<file path="src/rtl/csr_trap_sequencer.sv">
// csr_trap_sequencer: machine-mode trap entry / MRET sequencer that owns the CSR write port
module csr_trap_sequencer #(
  parameter int XLEN   = 32,
  parameter int CSR_AW = 12
) (
  input  logic              clock,
  input  logic              reset_n,
  input  logic              trap_req,
  input  logic [XLEN-1:0]   trap_cause,
  input  logic [XLEN-1:0]   trap_epc,
  input  logic [XLEN-1:0]   trap_tval,
  input  logic              mret_req,
  output logic              trap_ack,
  output logic              mret_ack,
  input  logic              csr_inst_valid,
  input  logic [CSR_AW-1:0] csr_inst_addr,
  input  logic [XLEN-1:0]   csr_inst_wdata,
  input  logic              csr_inst_wen,
  output logic              csr_inst_ready,
  output logic [XLEN-1:0]   csr_inst_rdata,
  output logic [CSR_AW-1:0] csr_addr,
  output logic [XLEN-1:0]   csr_w_data,
  output logic              csr_w_en,
  input  logic [XLEN-1:0]   csr_r_data,
  output logic              redirect_valid,
  output logic [XLEN-1:0]   redirect_pc,
  output logic              busy
);
  typedef enum logic [2:0] {IDLE, T_EPC, T_CAUSE, T_TVAL, T_STATUS, T_VEC, R_STATUS, R_EPC} state_t;
  localparam logic [CSR_AW-1:0] A_MSTATUS = CSR_AW'(12'h300);
  localparam logic [CSR_AW-1:0] A_MTVEC   = CSR_AW'(12'h305);
  localparam logic [CSR_AW-1:0] A_MEPC    = CSR_AW'(12'h341);
  localparam logic [CSR_AW-1:0] A_MCAUSE  = CSR_AW'(12'h342);
  localparam logic [CSR_AW-1:0] A_MTVAL   = CSR_AW'(12'h343);
  localparam logic [XLEN-1:0]   ALIGN     = ~XLEN'(3);
  state_t state, state_nx;
  logic [XLEN-1:0] cause_q, epc_q, tval_q, r_base, vec_pc, st_trap, st_mret;
  logic take_trap, take_mret, pass;
  // Acceptance decisions: trap beats MRET beats the pipeline; nothing is granted while in reset
  assign take_trap = reset_n && state == IDLE && trap_req;
  assign take_mret = reset_n && state == IDLE && !trap_req && mret_req;
  assign pass      = reset_n && state == IDLE && !trap_req && !mret_req;
  assign trap_ack  = take_trap;
  assign mret_ack  = take_mret;
  assign busy      = state != IDLE;
  assign r_base    = csr_r_data & ALIGN;
  assign vec_pc    = (csr_r_data[1:0] == 2'b01 && cause_q[XLEN-1]) ? r_base + {cause_q[XLEN-3:0], 2'b00} : r_base;
  // mstatus read-modify-write images for trap entry and MRET
  always_comb begin
    st_trap = csr_r_data;
    st_trap[7] = csr_r_data[3];
    st_trap[3] = 1'b0;
    st_trap[12:11] = 2'b11;
    st_mret = csr_r_data;
    st_mret[3] = csr_r_data[7];
    st_mret[7] = 1'b1;
    st_mret[12:11] = 2'b11;
  end
  // State register, latched trap operands and the registered redirect
  always_ff @(posedge clock or negedge reset_n) begin
    if (!reset_n) begin
      state <= IDLE;
      cause_q <= '0;
      epc_q <= '0;
      tval_q <= '0;
      redirect_valid <= 1'b0;
      redirect_pc <= '0;
    end else begin
      state <= state_nx;
      if (take_trap) begin
        cause_q <= trap_cause;
        epc_q <= trap_epc;
        tval_q <= trap_tval;
      end
      redirect_valid <= state == T_VEC || state == R_EPC;
      if (state == T_VEC) redirect_pc <= vec_pc;
      else if (state == R_EPC) redirect_pc <= r_base;
    end
  end
  // Next-state: fixed walk through the trap or MRET register sequence
  always_comb begin
    state_nx = state;
    case (state)
      IDLE:     state_nx = take_trap ? T_EPC : take_mret ? R_STATUS : IDLE;
      T_EPC:    state_nx = T_CAUSE;
      T_CAUSE:  state_nx = T_TVAL;
      T_TVAL:   state_nx = T_STATUS;
      T_STATUS: state_nx = T_VEC;
      R_STATUS: state_nx = R_EPC;
      default:  state_nx = IDLE;
    endcase
  end
  // Outputs: pipeline pass-through when idle, otherwise the sequencer drives the CSR port
  always_comb begin
    csr_inst_ready = pass;
    csr_inst_rdata = pass ? csr_r_data : '0;
    csr_addr = pass ? csr_inst_addr : '0;
    csr_w_data = pass ? csr_inst_wdata : '0;
    csr_w_en = pass && csr_inst_valid && csr_inst_wen;
    case (state)
      T_EPC:    begin csr_addr = A_MEPC;    csr_w_data = epc_q & ALIGN; csr_w_en = 1'b1; end
      T_CAUSE:  begin csr_addr = A_MCAUSE;  csr_w_data = cause_q;       csr_w_en = 1'b1; end
      T_TVAL:   begin csr_addr = A_MTVAL;   csr_w_data = tval_q;        csr_w_en = 1'b1; end
      T_STATUS: begin csr_addr = A_MSTATUS; csr_w_data = st_trap;       csr_w_en = 1'b1; end
      T_VEC:    csr_addr = A_MTVEC;
      R_STATUS: begin csr_addr = A_MSTATUS; csr_w_data = st_mret;       csr_w_en = 1'b1; end
      R_EPC:    csr_addr = A_MEPC;
      default:  ;
    endcase
  end
endmodule

</file>
<file path="config.mk">
export PLATFORM = ihp-sg13g2
export DESIGN_NAME = csr_trap_sequencer
export DESIGN_NICKNAME = d
export VERILOG_FILES = /design/src/rtl/csr_trap_sequencer.sv
export SDC_FILE = /design/constraint.sdc
export NUM_CORES = 1
export LEC_CHECK = 0
export BUFFER_PORTS_ARGS = -buffer_cell sg13g2_buf_1
export CELL_PAD_IN_SITES_DETAIL_PLACEMENT = 0
export CELL_PAD_IN_SITES_GLOBAL_PLACEMENT = 1
export CORE_MARGIN = 20
export CORE_UTILIZATION = 41
export DETAILED_ROUTE_END_ITERATION = 6
export GPL_ROUTABILITY_DRIVEN = 0
export PLACE_DENSITY_LB_ADDON = 0.1
export REMOVE_ABC_BUFFERS = 1
export SLEW_MARGIN = 20
export SYNTH_ARGS = -nofsm -noshare
export SYNTH_HDL_FRONTEND = slang
export SYNTH_SLANG_ARGS = --single-unit
</file>
<file path="constraint.sdc">
create_clock -name clock -period 2.2 [get_ports clock]
set_input_delay 0 -clock clock [delete_from_list [all_inputs] [get_ports clock]]
set_output_delay 0 -clock clock [all_outputs]
set_load 0.03 [all_outputs]
</file>
==> results of run 1 <==
[path summary, 6_finish.rpt]
path / start / end / slack, ns / depth (start not counted)
setup / recovery: cause_q[8]$_DFFE_PN0P_ / redirect_pc[19]$_DFFE_PN0P_ / 0.06 / 15
hold / removal: csr_r_data[31] / redirect_pc[31]$_DFFE_PN0P_ / 0.02 / 4
setup reg to reg: cause_q[8]$_DFFE_PN0P_ / redirect_pc[19]$_DFFE_PN0P_ / 0.06 / 15
hold reg to reg: redirect_pc[2]$_DFFE_PN0P_ / redirect_pc[2]$_DFFE_PN0P_ / 0.30 / 2
max in group asynchronous: reset_n / tval_q[12]$_DFFE_PN0P_ / 0.67 / 7
min in group asynchronous: reset_n / state[1]$_DFF_PN0_ / 0.37 / 2
[per-layer routing]
layer	share of wire	wire length, µm	vias up
Metal5	0	0	-
Metal4	0.015	642	0
Metal3	0.49	20600	106
Metal2	0.50	21300	3734
Metal1	-	-	4248
[sequential cells by signal, summed over array words and instances, names as in the netlist]
name and cells:
cause_q 32, tval_q 32, epc_q 30, redirect_pc 30, state 3, redirect_valid 1
[Yosys cell counts, drive strengths merged, types with 24 or more instances]
master  count  area share
a22oi      64       0.048
nand3      52       0.033
inv        45       0.017
nor2       44       0.022
dfrbpq    128        0.44
mux2       92        0.12
a221oi     24       0.024
a21oi      38       0.024
and2       57       0.036
o21ai      70       0.044
nand2      83       0.042
buf        87       0.062
[report_power, final]
group	switching, mW	total [mW]	internal [mW]
sequential	0.535	5.28	4.74
clock	0.899	3.05	2.15
combinational	2.82	4.77	1.95
total	4.25	13.1	8.84
[cell type report]
cell class	instances	share of cell area
multi-input cells	634	0.346
flip-flops and latches	128	0.312
repair buffers	540	0.254
clock buffers	49	0.0748
inverters	45	0.0124
tie cells	2	0.000722
[cell families after synthesis]
group | Yosys count | synth area share
flip-flops | 128 | 0.438
buffers and inverters | 132 | 0.0789
AND/OR/NAND/NOR | 299 | 0.180
XOR/XNOR | 27 | 0.0273
multiplexers | 92 | 0.116
AO/OA/AOI/OAI | 216 | 0.159
other | 1 | 0.000506
[per-stage QoR]
step | instances | cell area (µm²)
2_1_floorplan | 809 | 13500
3_3_place_gp | 1206 | 16400
3_5_place_dp | 1206 | 16400
4_1_cts | 1379 | 19900
5_1_grt | 1398 | 20100
6_report | 1398 | 20100
[critical path: stages (launching register included)]
cell	delay [ns]
dfrbpq_1	0.21
and2_1	0.10
or4_1	0.21
nor3_2	0.11
nand3_1	0.14
nand4_1	0.07
nand3_1	0.10
buf_4	0.12
buf_1	0.09
o21ai_1	0.15
a21oi_2	0.11
o21ai_1	0.12
o21ai_1	0.13
mux2_1	0.16
o21ai_1	0.09
nand3b_1	0.09
[repair_timing]
action,CTS,global route
hold endpoints to repair,127,0
pin swaps,0,19
endpoints found under the setup margin,57,60
setup buffers,0,19
resized for setup,1,7
hold buffers,124,0
==> results summary, run 1 <==
The initial antenna violation count is 0. The number of buffers created by CTS is 49. The number of filler cells placed in the layout came out at roughly 1,800. The level count of the clock H-tree is 5. The total die area came out at roughly 0.052 mm². The type of the setup path with the least slack is reg2reg. The post-synthesis instance total is 895. The number of max-fanout violations in the final report is 1. The areal power density over the cells is 652 mW/mm². After detailed routing, the average wire length per cell comes to 30.4 µm.

The first TritonRoute pass finished after 4 iterations. The layer flagged by global routing as most heavily used is Metal2. The combined global-route utilization of all metal layers came out at 0.107. The count of endpoints failing setup in the final report came out at 0. The antenna violation net count after detailed routing is 0.

Setup repair after global routing could not meet its margin everywhere. The number of primary I/O pins came out at 292. The number of tapcells is 0. The commonest non-fill, non-tap cell in the layout is buf_1. The clock insertion delay at the later pin of the skew report came out at 0.37 ns. The class of the tightest hold or removal check is in2reg. The flow ran to the end, but the final reports show violations. The most used flip-flop cell after synthesis is dfrbpq_1. The floorplan step defined a core boundary enclosing 0.0339 mm². The number of global-route vias before repair is 8,565.

The number of pins exceeding their max-slew limit in the final report was 0. The detailed router placed 8,088 vias in this run. The via density per instance is between 5 and 6. The maximum root-to-sink buffer count is 3. The leftover overflow at the end of global routing came out at 0. The number of distinct standard cells referenced by the synthesized netlist is 36. The required time of the worst setup path is ~2.4 ns.

The transition time at the pin with the least slew margin came out at around 0.57 ns. The wire length of the first global-routing pass is 62,300 µm. The clock arrives with 0.00823 ns of skew. The endpoint type of the worst setup path is a register. The final period demand of the worst path is roughly 2.1 ns. The final clock period utilization by the worst path is 0.971. The layout cell share with drive strength beyond 1 is 0.0536. In the global route stage, Metal3 resource usage came out at 0.187. The worst setup path is launched from a register. The maximum fanout along the worst path came out at 7. The initial detailed-routing violation count is 377. The register clock-pin slew on the reported worst setup and hold paths is around 0.03 ns. The number of antenna diodes in the final layout is 0. In the layout the commonest cells are buf_1 (406), dfrbpq_1 (125), dlygate4sd3_1 (124). The total power after layout came out at 13.1 mW.

The worst-case IR drop observed on VDD is just under 9000 µV. The initial utilization of the core area, before any placement, comes to 0.423. Detailed placement ended at an HPWL of 33,600 µm. The relative slew slack is 0.774. The final-layout worst hold slack came out at 0.0168 ns.

The flip-flop and latch count after synthesis came out at 128. The count of clock tree sinks is between 100 and 150. For this run, global-route usage on Metal2 was measured as 0.247.

From synthesis to final layout, the design area changed by 40.3%. The worst setup slack before clock tree synthesis is ~0.027 ns. The pin count of the biggest net entering global routing is 17. The width of the die came out at around 230 µm.

The global routing Metal4 resource utilization is 0.00137. The checks that failed: fanout limit. The cell sitting at the root of the clock tree is a buf_8.

The total standard cell area after synthesis is 0.0143 mm². The static leakage power came out at 1010 nW. At the end of the flow the core is filled with cells to 0.593.

Once routing completed, OpenROAD measured the worst setup slack at 0.0640 ns. The sum of negative setup slack is 0 ns. The area of the multi-input gates is 0.00696 mm². The number of endpoints with negative hold slack in the final report came out at 0. Timing would allow up to 468 MHz.

The cell row count is 48. The total number of yosys warnings came out at 1. The die boundary height came out at approximately 230 µm. Port buffering added 287 buffers.

At the worst endpoint, the arrival time is 2.37 ns. The post-synthesis area per instance came out at 16.0 µm². For this run, design rule violations remaining after detail routing come to 0. The number of maximum-capacitance constraint violations came out at 0.

The clock tree from TritonCTS is done. The final layout contains routed wiring with a total length of 42,500 µm. The number of nets in the finished design is 1,578. Across the whole layout, storage elements account for ~0.0063 mm².

The share of synthesized area occupied by flip-flops and latches came out at 0.438.
(Power assumes the default switching activity.)
==> run 2, diff against run 1 <==
--- a/config.mk
+++ b/config.mk
@@ -15,3 +15,2 @@
 export PLACE_DENSITY_LB_ADDON = 0.1
-export REMOVE_ABC_BUFFERS = 1
 export SLEW_MARGIN = 20
--- a/constraint.sdc
+++ b/constraint.sdc
@@ -3,2 +3,2 @@
 set_output_delay 0 -clock clock [all_outputs]
-set_load 0.03 [all_outputs]
+set_load 0.1 [all_outputs]
==> results summary, run 2 (same netlist as run 1, synthesis figures left out) <==
Walking the worst path, the cells encountered are a21o_1, a221oi_1, nor3_1, a21oi_1, nor2_1, a21oi_1, o21ai_1, a221oi_1, nor3_1, o21ai_1, xor2_1, a21o_1, a221oi_1. The number of optimization iterations in the first detailed-route pass came to 5 (+1). The final period demand of the worst path came out at 2.15 ns (+0.0124 ns). The final standard cell count with taps included and fillers excluded came to 1,381 (-1.2%). Leaving out fill and tap cells, the most frequent cells in the layout are buf_1 (314), dfrbpq_1 (123), dlygate4sd3_1 (123). The quantity of I/O buffers inserted on ports is 287 (unchanged). The width of the die was 227 µm (unchanged). The total Metal3 wirelength after detailed routing came to 21,700 µm (+5.1%). The via count of the routed design is 8,054 (-0.42%). The run finished, with violations left. The number of primary I/O pins is 292 (unchanged). The die boundary height is 227 µm (unchanged). The maximum vdd ir drop came out at 10,900 µV (+22%). The routed wire length per instance came to 31.5 µm (+3.7%). The relative slew slack came to 0.770 (-0.00396).

The total die area came out at 0.0515 mm² (unchanged). The total power after layout is 16.0 mW (+22%). The maximum root-to-sink buffer count came out at 3 (unchanged). The type of the setup path with the least slack is reg2reg. The area growth from synthesis to layout is 46.9%. The core box area came out at 0.0339 mm² (unchanged). The antenna diode instance count came to 0 (unchanged). The overall routed net length came out at 43,600 µm (+2.4%).

The worst setup slack before clock tree synthesis came out at 0.103 ns (+0.0757 ns). The endpoint type of the worst setup path is a register. The startpoint type of the worst setup path is a register. The leftover overflow at the end of global routing came out at 0 (unchanged). The antenna violation net count after detailed routing was 0 (unchanged). The sum of negative setup slack was 0 ns (unchanged). The worst path arrival time is 2.38 ns (about the same). The count of endpoints failing setup in the final report is 0 (unchanged). The layout cell share with drive strength beyond 1 is 0.109 (+0.0557). The pin count of the biggest net entering global routing came out at 17 (unchanged). The post-DP HPWL is 34,300 µm (+2.0%). For this design, the slowest cell found on the critical path is a221oi_1. The number of global-route vias before repair is 8,656 (+1.1%). The number of buffers created by CTS came to 49 (unchanged). The number of max-fanout violations in the final report came to 1 (unchanged).

The number of tapcells came out at 0 (unchanged). The wire length on Metal4 came out at 784 µm (+22%). Setup repair after global routing could not meet its margin everywhere.

The checks that failed: fanout limit. The final clock skew came out at 0.00567 ns (-0.00256 ns). The clock insertion delay at the later pin of the skew report is 0.37 ns (about the same). The combined global-route utilization of all metal layers came out at 0.111 (+0.00323). The number of pins exceeding their max-slew limit in the final report came out at 0 (unchanged). The core occupancy in the finished layout is 0.622 (+0.0281). The cell row count came out at 48 (unchanged). The transition time at the pin with the least slew margin is 0.577 ns (+0.00992 ns). The number of nets in the finished design came out at 1,561 (-1.1%).

Among the stages of the critical path, the cell type that occurs most often is a221oi_1. In the final layout, the registers with the most flip-flops are cause_q x32, tval_q x32. The level count of the clock H-tree was 5 (unchanged). TritonCTS built the clock tree. The via density per instance came out at 5.83 (+0.81%). The maximum fanout along the worst path is 7 (unchanged). The largest stage delay on the critical path came out at 0.30 ns (+0.09 ns). The count of clock tree sinks is 128 (unchanged).

The DRC violation count after routing is 0 (unchanged). The number of endpoints with negative hold slack in the final report came out at 0 (unchanged). The total placed instance area came out at 0.0175 mm² (+6.7%).

The final-layout worst hold slack is 0.0331 ns (+0.0164 ns). The register clock-pin slew on the reported worst setup and hold paths is 0.02 ns (about the same). The fmax came out at 465 MHz (-0.58%).

The static leakage power is 996 nW (-1.7%). The final clock period utilization by the worst path is 0.977 (+0.00565). The setup slack of the worst register-to-register path is 0.05 ns (about the same). The areal power density over the cells is 758 mW/mm² (+16%). The required time of the worst setup path came out at 2.43 ns (about the same).

The effective utilization at floorplan is 0.423 (unchanged). The tightest min-delay check is of the in2reg type. The initial antenna violation count came out at 0 (unchanged). The design area is 0.0211 mm² (+4.7%).

The total placed cells including tap cells is 1,203 (-0.25%). The root buffer selected by CTS is buf_8. The commonest non-fill, non-tap cell in the layout is buf_1. The wire length on Metal2 is 21,100 µm (-0.77%). The wire length of the first global-routing pass came out at 63,700 µm (+2.2%).

The worst setup margin is 0.0516 ns (-0.0124 ns). The initial detailed-routing violation count is 359 (-4.8%). The number of maximum-capacitance constraint violations is 0 (unchanged).
==> run 2: final cells by class <==
cell class	instances	area [µm²]
Fill cell	1734	12800
Sequential cell	128	6280
Timing Repair Buffer	523	6070
Inverter	45	249
Clock buffer	49	1500
Multi-Input combinational cell	634	6940
Tie cell	2	14.5
==> run 2: final timing paths <==
path	from	end	depth (start not counted)
max	cause_q[14]$_DFFE_PN0P_	redirect_pc[30]$_DFFE_PN0P_	13
min	csr_r_data[31]	redirect_pc[31]$_DFFE_PN0P_	4
max reg2reg	cause_q[14]$_DFFE_PN0P_	redirect_pc[30]$_DFFE_PN0P_	13
min reg2reg	redirect_pc[2]$_DFFE_PN0P_	redirect_pc[2]$_DFFE_PN0P_	2
max in group asynchronous	reset_n	redirect_pc[16]$_DFFE_PN0P_	6
min in group asynchronous	reset_n	tval_q[4]$_DFFE_PN0P_	2
==> run 2: report_power, final <==
| group | internal, mW | total [mW] | switching [mW] |
|---|---|---|---|
| clock | 2.15 | 3.06 | 0.902 |
| combinational | 2.65 | 7.60 | 4.94 |
| sequential | 4.74 | 5.30 | 0.557 |
| total | 9.55 | 16.0 | 6.40 |
==> run 2: what timing repair did <==
action,CTS,global route
endpoints found under the setup margin,0,14
endpoints found under the hold margin,125,0
resized for setup,0,9
hold buffers,123,0
setup buffers,0,6
==> run 2: critical path: cells and delay by family, from the launching register on <==
kind	cells	cell delay [ns]
xor gates and xnor gates	1	0.11
DFF	1	0.24
AOI/OAI and AO/OA	9	1.39
and+or+nand+nor	3	0.27
==> run 2: per-layer routing <==
layer,vias to the layer above,GRT usage,part of all wire
Metal5,-,0,0
Metal4,0,0.00248,0.018
Metal1,4211,-,-
Metal2,3737,0.249,0.48
Metal3,106,0.196,0.50
==> run 3, diff against run 2 <==
GPL_TIMING_DRIVEN = 0   (was default)
SETUP_SLACK_MARGIN = 0.5   (was default)
==> results summary, run 3 (same netlist as run 1, synthesis figures left out) <==
The initial antenna violation count was 0 (unchanged). The core box area came out at 0.0339 mm² (unchanged). The routed wire length per instance is 34.1 µm (+8.0%). The antenna violation net count after detailed routing is 0 (unchanged). The total placed cells including tap cells is 1,238 (+2.9%). The count of clock tree sinks was 128 (unchanged). The number of tapcells came to 0 (unchanged). The number of nets in the finished design came out at 1,717 (+10%).

TritonCTS built the clock tree. The number of primary I/O pins is 292 (unchanged). The overall routed net length came out at 52,400 µm (+20%). The slowest stage of the critical path is the dfrbpq_2 cell. The total die area is 0.0515 mm² (unchanged).

The static leakage power is 899 nW (-9.8%). The number of global-route vias before repair is 9,485 (+9.6%). The combined global-route utilization of all metal layers came to 0.130 (+0.0196). The library cells used most frequently in the layout, excluding fill and tap cells, are buf_1 (353), dlygate4sd3_1 (125), dfrbpq_1 (121). The number of buffers created by CTS came out at 49 (unchanged).

The via count of the routed design is 9,192 (+14%). The number of pins exceeding their max-slew limit in the final report came to 0 (unchanged). The width of the die came out at 227 µm (unchanged).

The total Metal3 wirelength after detailed routing came to 24,100 µm (+11%). The total placed instance area is 0.0168 mm² (-3.6%). The final-layout worst hold slack is 0.0364 ns (+0.00328 ns). The number of optimization iterations in the first detailed-route pass came out at 4 (-1). The area overhead of the layout relative to synthesis is 64.7%.

The worst setup margin is -0.0698 ns (-0.121 ns). The design area was 0.0236 mm² (+12%). The setup slack of the worst register-to-register path came out at -0.07 ns (-0.12 ns). The number of max-fanout violations in the final report is 1 (unchanged). Broken down by cell family, the worst path's largest delay share belongs to buffers and inverters. The die boundary height came to 227 µm (unchanged). The count of endpoints failing setup in the final report is 1 (+1). The fraction of power spent switching nets came out at 0.400 (-0.000977). In this run the critical register-to-register path is captured at redirect_pc[4]$_DFFE_PN0P_.

The maximum fanout along the worst path came out at 3 (-4). The most numerous cell type found on the critical path is buf_2. The wire length on Metal2 came out at 25,800 µm (+22%).

The clock insertion delay at the later pin of the skew report is 0.37 ns (about the same). The relative slew slack came out at 0.816 (+0.0465). The register clock-pin slew on the reported worst setup and hold paths is 0.03 ns (about the same). STA classifies the critical path startpoint as a register. Metal2 is the most crowded layer. The final standard cell count with taps included and fillers excluded is 1,538 (+11%). The switching power summed over all nets is 6.95 mW (+8.6%). The via density per instance came out at 5.98 (+2.5%). The maximum root-to-sink buffer count came out at 3 (unchanged). The part of the total power dissipated in the clock network came out at 0.178 (-0.013). The final clock period utilization by the worst path came out at 1.03 (+0.0552). The fmax is 441 MHz (-5.3%).

The maximum vdd ir drop is 10,300 µV (-5.6%). In this run the worst setup path terminates at redirect_pc[4]$_DFFE_PN0P_. The areal power density over the cells is 736 mW/mm² (-2.9%). In the final layout, the registers with the most flip-flops are cause_q x32, tval_q x32. The number of maximum-capacitance constraint violations came out at 0 (unchanged). The endpoint type of the worst setup path is a register. The total number of cells along the worst setup path came out at 25 (+12). The worst path arrival time came to 2.52 ns (+0.14 ns). The DRC violation count after routing came out at 0 (unchanged).

The total power after layout came out at 17.4 mW (+8.9%). The routing usage on Metal3 is 0.216 (+0.0197). The initial detailed-routing violation count is 583 (+62%). The leftover overflow at the end of global routing is 0 (unchanged). The layout cell share with drive strength beyond 1 is 0.204 (+0.0942). The worst-case reg-to-reg path depth came to 25 (+12). The startpoint identified for the worst hold timing path is csr_r_data[28]. The number of buffer and inverter instances along the worst setup path is 20 (+20). The antenna diode instance count came out at 0 (unchanged). The pin count of the biggest net entering global routing is 17 (unchanged).

The final reports fail on fanout limit, setup timing. The fraction of power consumed by sequential logic came to 0.301 (-0.031). The global routing Metal4 resource utilization is 0.00522 (+0.00274). The internal portion of total power is 10.4 mW (+9.0%).

The post-DP HPWL came out at 37,900 µm (+10%). The cell row count was 48 (unchanged). The final period demand of the worst path came out at 2.27 ns (+0.121 ns). The type of the setup path with the least slack is reg2reg. The level count of the clock H-tree came out at 5 (unchanged). The largest stage delay on the critical path is 0.19 ns (-0.11 ns). The class of the tightest hold or removal check is in2reg.

The number of endpoints with negative hold slack in the final report came out at 0 (unchanged). The sum of negative setup slack was -0.0698 ns (-0.0698 ns). The run finished, with violations left. The quantity of I/O buffers inserted on ports came to 269 (-6.3%).

The wire length of the first global-routing pass came out at 74,100 µm (+16%). The transition time at the pin with the least slew margin came to 0.460 ns (-0.117 ns). The Metal2 demand-to-capacity share in global routing is 0.310 (+0.0610). The required time of the worst setup path came out at 2.45 ns (+0.02 ns). The final clock skew came out at 0.00575 ns (+0.0000861 ns).

Setup repair after global routing could not meet its margin everywhere. The library cell used most frequently in the layout, excluding fill and tap cells, is buf_1. The wire length on Metal4 is 2510 µm (+220%). The effective utilization at floorplan was 0.423 (unchanged). The part of the total power dissipated in combinational logic is 0.521 (+0.045). The critical path startpoint is cause_q[1]$_DFFE_PN0P_. In this run the critical register-to-register path is launched from cause_q[1]$_DFFE_PN0P_. The tree is rooted in a buf_8. The number of filler cells placed in the layout is 1,551 (-11%).
## run 3: changes by cell type in the layout (fill, tap and decap cells not counted), sizes merged
cell / before / now
buf: 449 / 604
dlygate4sd3: 123 / 125
## run 3: how the worst min path moves through the flow
stage	end	slack, ns	depth (start not counted)
final	redirect_pc[28]$_DFFE_PN0P_	0.04	4
after global routing	redirect_pc[28]$_DFFE_PN0P_	0.03	4
after CTS	redirect_pc[28]$_DFFE_PN0P_	0.01	4
after detailed placement	cause_q[25]$_DFFE_PN0P_	0.16	3
after global placement	cause_q[27]$_DFFE_PN0P_	0.16	3
after floorplan	cause_q[0]$_DFFE_PN0P_	0.1	0
## run 3: repair_timing
action / CTS / global route
setup buffers: 101 / 24
hold buffers: 125 / 0
pin swaps: 55 / 77
gates cloned: 0 / 0
setup endpoints to repair: 128 / 117
hold endpoints to repair: 125 / 0
resized for setup: 254 / 176
## run 3: power by group through the flow
stage          sequential, mW  clock [mW]  combinational, mW
2_1_floorplan            5.98           0               4.58
3_3_place_gp             5.24           0               6.74
3_5_place_dp             5.22           0               6.90
4_1_cts                  5.21        3.09               8.17
5_1_grt                  5.31        3.21               9.52
6_report                 5.22        3.10               9.05
## run 3: layer usage
layer / share of wire / vias to the layer above
Metal1: - / 4535
Metal2: 0.49 / 4355
Metal3: 0.46 / 302
Metal4: 0.048 / 0
Metal5: 0 / -
## run 3: area by class of cell
cell class                 count  area [µm²]  area share
timing repair buffer         592        7160       0.303
multi-input combinational    634        7130       0.302
sequential                   128        6280       0.266
clock buffer                  50        1510      0.0640
buffer                        87        1260      0.0533
inverter                      45         258      0.0109
tie                            2        14.5    0.000615
## run 3: worst reg2reg max path: cells and delay by family (launching register included)
kind | cells | stage delay (ns)
xor gates and xnor gates | 1 | 0.12
buffers and inverters | 20 | 1.42
DFF | 1 | 0.19
and+or+nand+nor | 1 | 0.03
AOI/OAI and AO/OA | 3 | 0.41
## run 3: per-stage QoR
stage | utilization | setup WS [ns]
2_1_floorplan | - | 0.366
6_report | 0.697 | -0.0698
4_1_cts | 0.657 | 0.133
5_1_grt | 0.697 | -0.161
3_5_place_dp | 0.497 | -0.221
3_3_place_gp | 0.482 | -2.26
